## src/rtl/dmem_pingpong_pkg.sv

```systemverilog
// Shared types and helpers for the dmem ping-pong scheduler.
package dmem_pingpong_pkg;

  localparam int unsigned PERF_W = 16;

  typedef enum logic [1:0] {
    FILL  = 2'd0,
    BOTH  = 2'd1,
    WFULL = 2'd2,
    SWAP  = 2'd3
  } state_t;

  typedef struct packed {
    logic rd_bank;
    logic wr_acc;
    logic rd_issue;
    logic rd_done;
  } sched_flags_t;

  // Highest in-bank index; reserved as the parking slot for idle write addresses.
  function automatic int unsigned scratch_idx(input int unsigned addr);
    return (32'd1 << (addr - 32'd1)) - 32'd1;
  endfunction

endpackage

```

## src/rtl/dmem_pingpong_perf.sv

```systemverilog
// Saturating stall/starve counters for the dmem ping-pong scheduler.
// Only compiled when DMEM_PINGPONG_CTRL_PERF_EN is defined.
`ifdef DMEM_PINGPONG_CTRL_PERF_EN
module dmem_pingpong_perf
  import dmem_pingpong_pkg::*;
(
  input  logic              clk,
  input  logic              rst,
  input  logic              wr_stall,
  input  logic              rd_idle,
  input  logic              frame_swap,
  output logic [PERF_W-1:0] wr_stall_cnt,
  output logic [PERF_W-1:0] rd_starve_cnt
);

  logic seen_frame;

  // Starvation only means something once a first frame has been handed over.
  always_ff @(posedge clk) begin
    if (rst) begin
      seen_frame    <= 1'b0;
      wr_stall_cnt  <= '0;
      rd_starve_cnt <= '0;
    end else begin
      if (frame_swap) begin
        seen_frame <= 1'b1;
      end
      if (wr_stall && (wr_stall_cnt != '1)) begin
        wr_stall_cnt <= wr_stall_cnt + PERF_W'(1);
      end
      if (rd_idle && seen_frame && (rd_starve_cnt != '1)) begin
        rd_starve_cnt <= rd_starve_cnt + PERF_W'(1);
      end
    end
  end

endmodule
`endif

```

## src/rtl/dmem_pingpong_ctrl.sv

```systemverilog
// Ping-pong bank scheduler for the PE data memory: producer fills one bank, consumer drains the other.
// Define DMEM_PINGPONG_CTRL_PERF_EN to build the saturating perf counters.
module dmem_pingpong_ctrl
  import dmem_pingpong_pkg::*;
#(
  parameter int unsigned BITS = 32,
  parameter int unsigned ADDR = 9
) (
  input  logic              clk,
  input  logic              rst,
  input  logic              wr_valid,
  output logic              wr_ready,
  input  logic [BITS-1:0]   wr_data,
  input  logic              wr_last,
  output logic              rd_valid,
  input  logic              rd_ready,
  output logic [BITS-1:0]   rd_data,
  output logic              rd_last,
  output logic              err_ovf,
  output logic [PERF_W-1:0] wr_stall_cnt,
  output logic [PERF_W-1:0] rd_starve_cnt,
  output logic              mem_cen,
  output logic              mem_gwen,
  output logic [ADDR-1:0]   mem_addr_r,
  output logic [ADDR-1:0]   mem_addr_w,
  output logic [BITS-1:0]   mem_data_i,
  input  logic [BITS-1:0]   mem_q
);

  localparam int unsigned     LO_W     = ADDR - 1;
  localparam logic [LO_W-1:0] SCRATCH  = LO_W'(scratch_idx(ADDR));
  localparam logic [LO_W-1:0] LAST_IDX = SCRATCH - LO_W'(1);

  state_t          state;
  state_t          state_nxt;
  sched_flags_t    flags;
  logic            rd_bank;
  logic [LO_W-1:0] wr_ptr;
  logic [LO_W-1:0] rd_ptr;
  logic [LO_W-1:0] rd_len;
  logic [LO_W-1:0] rd_addr_q;
  logic            wr_end;
  logic            rd_avail;

  // State register.
  always_ff @(posedge clk) begin
    if (rst) begin
      state <= FILL;
    end else begin
      state <= state_nxt;
    end
  end

  // Next state, handshakes and the memory port drive.
  always_comb begin
    state_nxt      = state;
    flags.rd_bank  = rd_bank;
    flags.wr_acc   = wr_valid && wr_ready;
    flags.rd_done  = rd_valid && rd_ready && rd_last;
    wr_end         = wr_last || (wr_ptr == LAST_IDX);
    rd_avail       = (rd_ptr != rd_len) && ((state == BOTH) || (state == WFULL));
    flags.rd_issue = rd_avail && (!rd_valid || rd_ready);

    unique case (state)
      FILL: begin
        if (flags.wr_acc && wr_end) begin
          state_nxt = SWAP;
        end
      end
      BOTH: begin
        if (flags.wr_acc && wr_end && flags.rd_done) begin
          state_nxt = SWAP;
        end else if (flags.wr_acc && wr_end) begin
          state_nxt = WFULL;
        end else if (flags.rd_done) begin
          state_nxt = FILL;
        end
      end
      WFULL: begin
        if (flags.rd_done) begin
          state_nxt = SWAP;
        end
      end
      SWAP: begin
        state_nxt = BOTH;
      end
      default: begin
        state_nxt = FILL;
      end
    endcase

    // Stalled reads keep the last issued address so mem_q survives write-only cycles.
    mem_gwen   = 1'b1;
    mem_cen    = !(flags.wr_acc || flags.rd_issue);
    mem_addr_r = {flags.rd_bank, (flags.rd_issue ? rd_ptr : rd_addr_q)};
    mem_addr_w = {~flags.rd_bank, (flags.wr_acc ? wr_ptr : SCRATCH)};
    mem_data_i = wr_data;
  end

  assign rd_data = mem_q;

  // Pointers, bank ownership and registered handshake outputs.
  always_ff @(posedge clk) begin
    if (rst) begin
      rd_bank   <= 1'b0;
      wr_ptr    <= '0;
      rd_ptr    <= '0;
      rd_len    <= '0;
      rd_addr_q <= SCRATCH;
      wr_ready  <= 1'b0;
      rd_valid  <= 1'b0;
      rd_last   <= 1'b0;
      err_ovf   <= 1'b0;
    end else begin
      wr_ready <= (state_nxt == FILL) || (state_nxt == BOTH);

      if (state == SWAP) begin
        rd_bank <= ~rd_bank;
        rd_len  <= wr_ptr;
        wr_ptr  <= '0;
        rd_ptr  <= '0;
      end else begin
        if (flags.wr_acc) begin
          wr_ptr <= wr_ptr + LO_W'(1);
        end
        if (flags.rd_issue) begin
          rd_ptr <= rd_ptr + LO_W'(1);
        end
      end

      if (flags.rd_issue) begin
        rd_addr_q <= rd_ptr;
        rd_valid  <= 1'b1;
        rd_last   <= ((rd_ptr + LO_W'(1)) == rd_len);
      end else if (rd_ready) begin
        rd_valid <= 1'b0;
        rd_last  <= 1'b0;
      end

      // A frame that reaches the scratch slot is cut short and flagged.
      if (flags.wr_acc && !wr_last && (wr_ptr == LAST_IDX)) begin
        err_ovf <= 1'b1;
      end
    end
  end

`ifdef DMEM_PINGPONG_CTRL_PERF_EN
  dmem_pingpong_perf u_perf (
    .clk           (clk),
    .rst           (rst),
    .wr_stall      (wr_valid && !wr_ready),
    .rd_idle       ((state == FILL) || (state == SWAP)),
    .frame_swap    (state == SWAP),
    .wr_stall_cnt  (wr_stall_cnt),
    .rd_starve_cnt (rd_starve_cnt)
  );
`else
  assign wr_stall_cnt  = '0;
  assign rd_starve_cnt = '0;
`endif

endmodule

```

## config.mk

```make
export PLATFORM = asap7
export DESIGN_NAME = dmem_pingpong_ctrl
export DESIGN_NICKNAME = d
export VERILOG_FILES = /design/src/rtl/dmem_pingpong_pkg.sv /design/src/rtl/dmem_pingpong_perf.sv /design/src/rtl/dmem_pingpong_ctrl.sv
export SDC_FILE = /design/constraint.sdc
export NUM_CORES = 1
export LEC_CHECK = 0
export ABC_AREA = 1
export BUFFER_PORTS_ARGS = -buffer_cell BUFx2_ASAP7_75t_R
export CORE_MARGIN = 1
export CORE_UTILIZATION = 49
export CORNER = BC
export CTS_CLUSTER_SIZE = 8
export DETAILED_ROUTE_END_ITERATION = 10
export PLACE_DENSITY = 0.95
export SLEW_MARGIN = 0
export SYNTH_ARGS = -nofsm -noshare
export SYNTH_HDL_FRONTEND = slang
export SYNTH_SLANG_ARGS = --single-unit
```

## constraint.sdc

```tcl
# times in ps, capacitances in fF
create_clock -name clk -period 565 [get_ports clk]
set_input_delay 56.5 -clock clk [delete_from_list [all_inputs] [get_ports clk]]
set_output_delay 56.5 -clock clk [all_outputs]
set_load 1 [all_outputs]
```

== Word-level counts from Yosys, hierarchy flattened ==
Cells that the tools add are included.

* Flip-flop bits (word level): 39
* Bits of input ports: 69
* Output and inout bits: 120
* Logic and storage cells: 52

* $add $sub $neg: 2
* Equal/unequal tests: 7
* Multiplexer cells: 11
* Bitwise gates (word level): 1
* Reductions and logical operators: 21

{| class="wikitable"
|+ Operators by type and width
! kind !! count
|-
| $add A8 B1 Y8 const B || 2
|-
| $mux W8 || 2
|-
| $mux W2 || 5
|-
| $logic_and A1 B1 Y1 || 9
|-
| $eq A8 B8 Y1 || 1
|-
| $eq A8 B8 Y1 const B || 1
|-
| $ne A8 B8 Y1 || 1
|-
| $pmux W2 S4 || 1
|-
| $logic_or A1 B1 Y1 || 5
|-
| $eq A2 B1 Y1 const B || 2
|-
| $eq A2 B2 Y1 const B || 2
|-
| $logic_not A2 Y1 || 2
|-
| $logic_not A1 Y1 || 3
|-
| $mux W1 || 3
|-
| $reduce_bool A2 Y1 || 1
|-
| $reduce_or A2 Y1 || 1
|-
| $not A1 Y1 || 1
|}

== Logic depth before layout (Yosys ltp) ==
Gate-level depths: netlist of run 1.

* Word-level depth: 8
* Mapped depth: 9
* Depth with buffers taken out: 9

== Worst setup path before layout of run 1 ==
Ideal clock, no wire load.

* Path kind: register to output
* Start point: register rd_ptr[5]
* End point: output mem_addr_r[6]
* Arrival time: 177.9 ps
* Required time: 508.5 ps
* Setup slack: 330.6 ps
* Cell stages (with the launch flop): 9
* Path through: DFFHQNx1 XNOR2x2 INVx1 NOR2x1 NAND2x1 OAI21x1 BUFx3 AND2x2 NOR2x1

* Word-level cells in the longest chain between the ends: 4

{| class="wikitable"
|+ RTL lines
! item !! RTL line !! RTL
|-
| start, declared || dmem_pingpong_ctrl.sv:39 || <nowiki>logic [LO_W-1:0] rd_ptr;</nowiki>
|-
| start signal, assigned || dmem_pingpong_ctrl.sv:127 || <nowiki>rd_ptr <= rd_ptr + LO_W'(1);</nowiki>
|-
| $ne A8 B8 Y1 || dmem_pingpong_ctrl.sv:61 || <nowiki>rd_avail = (rd_ptr != rd_len) && ((state == BOTH) || (state == WFULL));</nowiki>
|-
| $logic_and A1 B1 Y1 || dmem_pingpong_ctrl.sv:61 ||
|-
| $logic_and A1 B1 Y1 || dmem_pingpong_ctrl.sv:62 || <nowiki>flags.rd_issue = rd_avail && (!rd_valid || rd_ready);</nowiki>
|-
| $mux W8 || -- ||
|-
| end, declared || dmem_pingpong_ctrl.sv:24 || <nowiki>output logic [ADDR-1:0] mem_addr_r,</nowiki>
|}

No other way between the ends.

== Worst setup path in the final report of run 1 ==
* Start point: register state[1]
* End point: output mem_addr_r[4]

* Word-level cells in the longest chain between the ends: 5

{| class="wikitable"
|+ RTL lines
! item !! RTL line !! RTL
|-
| start, declared || dmem_pingpong_ctrl.sv:34 || <nowiki>state_t state;</nowiki>
|-
| start signal, assigned || dmem_pingpong_ctrl.sv:50 || <nowiki>state <= state_nxt;</nowiki>
|-
| $eq A2 B1 Y1 or $eq A2 B2 Y1 (tied branches) || dmem_pingpong_ctrl.sv:61 ||
|-
| $logic_or A1 B1 Y1 (*) || dmem_pingpong_ctrl.sv:61 ||
|-
| $logic_and A1 B1 Y1 (*) || dmem_pingpong_ctrl.sv:61 ||
|-
| $logic_and A1 B1 Y1 (*) || dmem_pingpong_ctrl.sv:62 ||
|-
| $mux W8 (*) || -- ||
|}

Mark *: on every way between the ends. The rest lies on a longest branch, timed or not.

==> parameters.txt, run 1 <==
Parameter                              Value

Status
  Result of the run ... finished clean

CTS
  Clock root buffer ... BUFx2_ASAP7_75t_R
  Setup Buffers After CTS ... 0
  CTS H-tree lvls ... 2
  Hold buffer count at cts ... 0
  Clock transition at the registers of the reported paths ... 27 ps
  CTS tree ... done
  Resized Gates After CTS ... 0
  Clk Latency, worst-skew pair ... 40 ps
  Num Clock Sinks ... 39
  Maximum count of clock buffers along a single path ... 2
  Number of clock buffers inserted by TritonCTS ... 5

STA
  Final Skew ... 3.520 ps
  TNS Setup ... 0 ps
  Setup repair after global routing missed its margin ... false
  Final Hold Viols ... 0
  Actual transition at the worst max-transition pin ... 152.7 ps
  Relative slew margins ... 52.29%
  Post-layout worst setup margin ... 207.7 ps
  Final slew viol count ... 0
  Share of the cycle needed by the critical path after routing ... 63.24%
  Endpoints failing setup ... 0
  Min Clock Period, post-route ... 357.3 ps
  F_max ... 2.799 GHz

GRT
  Global-route wire length before repair ... 955 um
  Global-route congestion overflow total ... 0
  Via count of the first global-routing pass ... 2,193
  Total Routing Usage GR ... 5.929%
  Pin count of the biggest net entering global routing ... 25

Pwr
  Combinational share of power ... 13.5%
  Total chip power ... 0.2103 mW
  Clock power frac ... 34.5%
  Int Power ... 0.1556 mW
  Net Switching ... 0.05469 mW
  Power Dens Cells ... 5735 nW/um^2
  Fraction of power consumed by sequential logic ... 52.0%
  Switching part of the total ... 26.01%
  Worst voltage drop across the vdd grid ... 0.001416 V
  Leak pwr ... 22.64 nW

Synthesis
  Top post-synthesis cells by count ... BUFx2_ASAP7_75t_R (104), NAND2x1_ASAP7_75t_R (40), DFFHQNx1_ASAP7_75t_R (39)
  Fraction of registers with async set or reset after synthesis ... 0%
  Flip-flop and latch count after synthesis ... 39
  Synth warn ... 1
  Distinct cells, synth ... 27
  Dominant register cell in the synthesized netlist ... DFFHQNx1_ASAP7_75t_R
  Syn Area/Cell ... 0.1091 um^2
  Number of cells produced by synthesis ... 353
  Combined area of all synthesized cells ... 38.51 um^2
  Leading cell types by total area after synthesis ... DFFHQNx1_ASAP7_75t_R (30%), BUFx2_ASAP7_75t_R (20%), NAND2x1_ASAP7_75t_R (9.1%)
  Fraction of the yosys area taken by sequential cells ... 29.53%
  Post-synth top area cell ... DFFHQNx1_ASAP7_75t_R
  Portion of synthesized cell area occupied by the leading cell type ... 29.53%
  Library cell with the highest instance count after synthesis ... BUFx2_ASAP7_75t_R

Floorplanning
  Horizontal extent of the die ... 10.86 um
  Placeable core region ... 76.05 um^2
  Initial Util ... 50.63%
  Die extent in y ... 10.86 um
  Full die area ... 118.0 um^2
  Standard-cell rows ... 32
  Number of primary I/O pins ... 189

Worst setup path
  Worst reg2reg startpoint ... state[1]$_SDFF_PP0_
  Critical path endpoint category ... output pin
  Required @ worst endpoint ... 508 ps
  Origin of the worst setup path ... state[1]$_SDFF_PP0_
  Maximum fanout encountered on the critical timing path ... 24
  Path type of the worst setup path ... reg -> out
  Startpoint type of the worst setup path ... flip-flop
  Crit path arrival time ... 301 ps

Routing
  Drt via density ... 6.184
  Number of iterations in the first detailed-routing pass ... 2
  Drc violations ... 0
  Antenna viol nets, final ... 0
  Vias after detailed routing ... 2,319
  Final Routed Wirelength ... 587 um
  Mean routed wirelength per cell ... 1.565 um
  Initial drt markers ... 82

Cells and area
  Share of cells above drive strength 1 ... 25.08%
  Net count, final ... 380
  Post-route core utilization ... 48.22%
  Layout area overhead ... -4.771%
  Count of inserted antenna diode cells ... 0

Hold path
  HP Class ... in -> reg
  Hold_sp ... rst

Placement
  Final Wtd Congestion ... 0.5546
  Estimated wirelength of the detail-placed design ... 467.7 um
  Port Buffer Count ... 27
  Post-Place Worst Slack ... 254.5 ps

Job
  Max-cap viol count ... 0
## cell type report
class,count,area [um^2]
tie cells,33,1.443
fillers,389,39.38
repair buffers,27,1.968
multi-input cells,173,17.71
flip-flops and latches,39,11.37
well taps,64,1.866
inverters,32,1.429
clock inverters,1,0.07290
clock buffers,6,0.8019
## critical path, stage by stage, from the launching register on
cell	delay (ps)
DFFHQNx1_ASAP7_75t_R	50
OR2x2_ASAP7_75t_R	45
AND3x1_ASAP7_75t_R	29
OAI21x1_ASAP7_75t_R	53
INVx3_ASAP7_75t_R	33
AND2x2_ASAP7_75t_R	22
NOR2x1_ASAP7_75t_R	7
BUFx2_ASAP7_75t_R	14
## per-layer routing
layer,part of all wire [%],routed length (um),GRT usage (%),vias up
M7,0,0,0,-
M6,0.68,4,0.7527,0
M5,7.2,42,2.361,28
M4,11,65,3.076,129
M3,44,256,11.34,147
M2,37,217,11.86,1130
M1,-,-,-,885
## cells in the final DEF (no fill, tap or decap), types with 8 or more instances in the layout
master and count:
NOR2x1_ASAP7_75t_R 33, NAND2x1_ASAP7_75t_R 40, BUFx2_ASAP7_75t_R 32, AO21x1_ASAP7_75t_R 8, INVx1_ASAP7_75t_R 31, TIELOx1_ASAP7_75t_R 32, AND2x2_ASAP7_75t_R 14, XOR2x2_ASAP7_75t_R 9
OA211x2_ASAP7_75t_R 8, DFFHQNx1_ASAP7_75t_R 39, AOI21x1_ASAP7_75t_R 8, AND3x1_ASAP7_75t_R 10, OAI21x1_ASAP7_75t_R 16
## power groups by stage
stage                     combinational (mW)  sequential [mW]  clock [mW]
after floorplan                       0.0379            0.113           0
after global placement                0.0280            0.114           0
after detailed placement              0.0283            0.114           0
after CTS                             0.0284            0.109      0.0729
after global routing                  0.0301            0.110      0.0756
final                                 0.0283            0.109      0.0726
## through the flow
stage | instance area, um^2 | hold WS (ps) | cells
5_1_grt | 36.67 | 26.59 | 375
3_3_place_gp | 35.79 | 44.99 | 368
6_report | 36.67 | 27.85 | 375
3_5_place_dp | 35.79 | 45.23 | 368
4_1_cts | 36.67 | 27.69 | 375
2_1_floorplan | 39.86 | 43.94 | 384
## worst paths after layout
check | depth (start not counted) | endpoint | slack (ps)
worst max-delay path | 7 | mem_addr_r[4] | 208
worst min-delay path | 2 | wr_ready$_SDFF_PP0_ | 28
worst max register to register | 6 | rd_ptr[6]$_SDFFE_PP0P_ | 293
worst min register to register | 1 | rd_bank$_SDFFE_PP0P_ | 46
## cell families (layout without fill, tap and decap cells)
kind of cell           count (synthesis)  count (layout)  synth area share, %
buffers and inverters                139              66                24.23
AND/OR/NAND/NOR                      115             115                27.64
AO/OA/AOI/OAI                         46              46                13.37
flip-flops                            39              39                29.53
XOR/XNOR                              12              12                4.998
other                                  2              33               0.2272
## registers in the layout, summed over array words and instances, names as in the netlist
signal and count:
wr_ptr 8, state 2, rd_len 8, err_ovf 1, rd_bank 1, wr_ready 1, rd_ptr 8, rd_last 1
rd_valid 1, rd_addr_q 8
(Power assumes the default switching activity.)
==> run 2: changes to the inputs <==
CORE_UTILIZATION = 45   (was 49)
PLACE_DENSITY = 0.93   (was 0.95)
clock period = 340 ps   (was 565 ps; I/O delays follow)
==> run 2 against run 1 <==
Against the previous run:
- clock power is 50% higher
- final area is 0.64% higher
- setup slack lost 180 ps
- count of clock-buffer cells in the layout grew 1
- global-route usage decreased by 0.27 points
- flip-flop and latch count stayed put
- non-clock buffer count is 3 higher
- sequential share of layout area shrank 0.20 points
- clock skew is 0.14 ps lower
- critical path type unchanged
- critical endpoint unchanged
- largest cell class unchanged
==> parameters.txt, run 2 (synthesized netlist as in run 1, its figures left out) <==
Parameter                              Value

Status
  Result of the run ... finished clean

STA
  Endpoints failing setup ... 0 (unchanged)
  Min Clock Period, post-route ... 311.2 ps
  Relative slew margins ... 65.38% (+13 points)
  Final Hold Viols ... 0 (unchanged)
  F_max ... 3.213 GHz
  Setup repair after global routing missed its margin ... false
  Final Skew ... 3.378 ps (-0.1424 ps)
  TNS Setup ... 0 ps (unchanged)
  Share of the cycle needed by the critical path after routing ... 91.53%
  Final slew viol count ... 0 (unchanged)
  Actual transition at the worst max-transition pin ... 110.8 ps (-41.90 ps)

CTS
  Num Clock Sinks ... 39 (unchanged)
  Setup Buffers After CTS ... 0 (unchanged)
  CTS tree ... done
  Hold buffer count at cts ... 0 (unchanged)
  Resized Gates After CTS ... 0 (unchanged)
  CTS H-tree lvls ... 2 (unchanged)
  Clk Latency, worst-skew pair ... 40 ps (about the same)
  Maximum count of clock buffers along a single path ... 2 (unchanged)
  Number of clock buffers inserted by TritonCTS ... 5 (unchanged)
  Clock root buffer ... BUFx2_ASAP7_75t_R
  Clock transition at the registers of the reported paths ... 27 ps (about the same)

GRT
  Via count of the first global-routing pass ... 2,209 (+0.73%)
  Global-route wire length before repair ... 944 um (-1.2%)
  Global-route congestion overflow total ... 0 (unchanged)
  Pin count of the biggest net entering global routing ... 21 (-16%)
  Total Routing Usage GR ... 5.663% (-0.27 points)

Hold path
  Worst Hold Path EP ... rd_last$_SDFFE_PP0P_
  Cell depth of the worst hold path ... 2 (unchanged)
  Hold_sp ... rst
  HP Class ... in -> reg

Cells and area
  Post-route core utilization ... 45.12% (-3.1 points)
  Layout area overhead ... -4.166%
  Commonest non-fill, non-tap cell in the layout ... NAND2x1_ASAP7_75t_R
  Net count, final ... 383 (+0.79%)
  Top library cells by usage in the layout, fill and taps aside ... NAND2x1_ASAP7_75t_R (40), DFFHQNx1_ASAP7_75t_R (39), NOR2x1_ASAP7_75t_R (33), TIELOx1_ASAP7_75t_R (32), BUFx2_ASAP7_75t_R (32)
  Count of inserted antenna diode cells ... 0 (unchanged)
  Share of cells above drive strength 1 ... 26.03% (+0.95 points)

Floorplanning
  Full die area ... 126.6 um^2 (+7.2%)
  Number of primary I/O pins ... 189 (unchanged)
  Placeable core region ... 81.79 um^2 (+7.6%)
  Initial Util ... 47.08% (-3.6 points)
  Standard-cell rows ... 33 (+3.1%)
  Horizontal extent of the die ... 11.25 um (+3.6%)
  Die extent in y ... 11.25 um (+3.6%)

Worst setup path
  Origin of the worst setup path ... rd_ptr[4]$_SDFFE_PP0P_
  Endpoint of the worst-slack reg-to-reg timing path ... rd_ptr[6]$_SDFFE_PP0P_
  Maximum fanout encountered on the critical timing path ... 18 (-25%)
  Worst reg2reg startpoint ... rd_ptr[4]$_SDFFE_PP0P_
  Critical path endpoint category ... output pin
  Length in cells of the worst reg-to-reg path ... 7 (+1)
  Startpoint type of the worst setup path ... flip-flop
  Register-to-register setup slack ... 96 ps (-197 ps)
  Required @ worst endpoint ... 306 ps (-202 ps)
  Path type of the worst setup path ... reg -> out
  Crit path arrival time ... 277 ps (-24 ps)

Routing
  Final Routed Wirelength ... 579 um (-1.4%)
  Antenna viol nets, final ... 0 (unchanged)
  Number of iterations in the first detailed-routing pass ... 2 (unchanged)
  Drc violations ... 0 (unchanged)
  Mean routed wirelength per cell ... 1.520 um (-2.9%)
  Drt via density ... 6.113 (-1.2%)
  Initial drt markers ... 24 (-71%)
  Vias after detailed routing ... 2,329 (+0.43%)

Placement
  Final Wtd Congestion ... 0.5621 (+1.4%)
  Port Buffer Count ... 27 (unchanged)
  Estimated wirelength of the detail-placed design ... 460.6 um (-1.5%)

Pwr
  Leak pwr ... 22.87 nW (+1.0%)
  Worst voltage drop across the vdd grid ... 0.002529 V (+79%)
  Power Dens Cells ... 9171 nW/um^2 (+60%)

Job
  Max-cap viol count ... 0 (unchanged)
## run 2: cell count changes in the layout (fill, tap and decap cells not counted), sizes merged
cell	delta
BUF	+4
## run 2: metrics by stage
step                instance area, um^2  total power, mW  hold WS [ps]  std cells  setup WS [ps]
floorplan                         39.86           0.2515         41.95        384          128.1
global placement                  36.11           0.2358         44.34        373          79.90
detailed placement                36.11           0.2363         44.90        373          75.65
CTS                               36.90           0.3390         3.876        381          27.46
global route                      36.90           0.3483         2.484        381          13.22
finish                            36.90           0.3384         4.711        381          28.81
## run 2: power by group
part | total [mW] | internal [mW] | leakage [nW] | switching (mW)
registers | 0.182 | 0.178 | 6.09 | 0.00340
logic | 0.0474 | 0.0197 | 16.2 | 0.0276
clock network | 0.109 | 0.0485 | 0.582 | 0.0607
## run 2: layer usage
layer	track usage, %	vias up	routed length (um)
M1	-	892	-
M2	11.40	1143	205
M3	10.75	131	259
M4	3.002	143	67
M5	2.279	20	42
M6	0.6667	0	3
M7	0	-	0
## run 2: how the worst max path moves through the flow
stage	endpoint	slack, ps
2_1_floorplan	mem_addr_r[6]	128
3_3_place_gp	mem_addr_r[4]	80
3_5_place_dp	mem_addr_r[4]	76
4_1_cts	mem_addr_r[4]	27
5_1_grt	mem_addr_r[4]	13
6_report	mem_addr_r[4]	29
## run 2: critical path, cell delays in order, from the launching register on
cell and delay [ps]:
DFFHQNx1_ASAP7_75t_R 61, XOR2x2_ASAP7_75t_R 30, NOR2x1_ASAP7_75t_R 10, NAND2x1_ASAP7_75t_R 8
OAI21x1_ASAP7_75t_R 51, INVx3_ASAP7_75t_R 26, AND2x2_ASAP7_75t_R 27, NOR2x1_ASAP7_75t_R 7
BUFx2_ASAP7_75t_R 13
## run 2: cell type report
cell class	instances	area (um^2)
Fill cell	410	44.89
Multi-Input combinational cell	173	17.71
Sequential cell	39	11.37
Timing Repair Buffer	30	2.231
Tap cell	66	1.925
Tie cell	33	1.443
Inverter	32	1.429
Clock buffer	7	0.7144
Clock inverter	1	0.07290
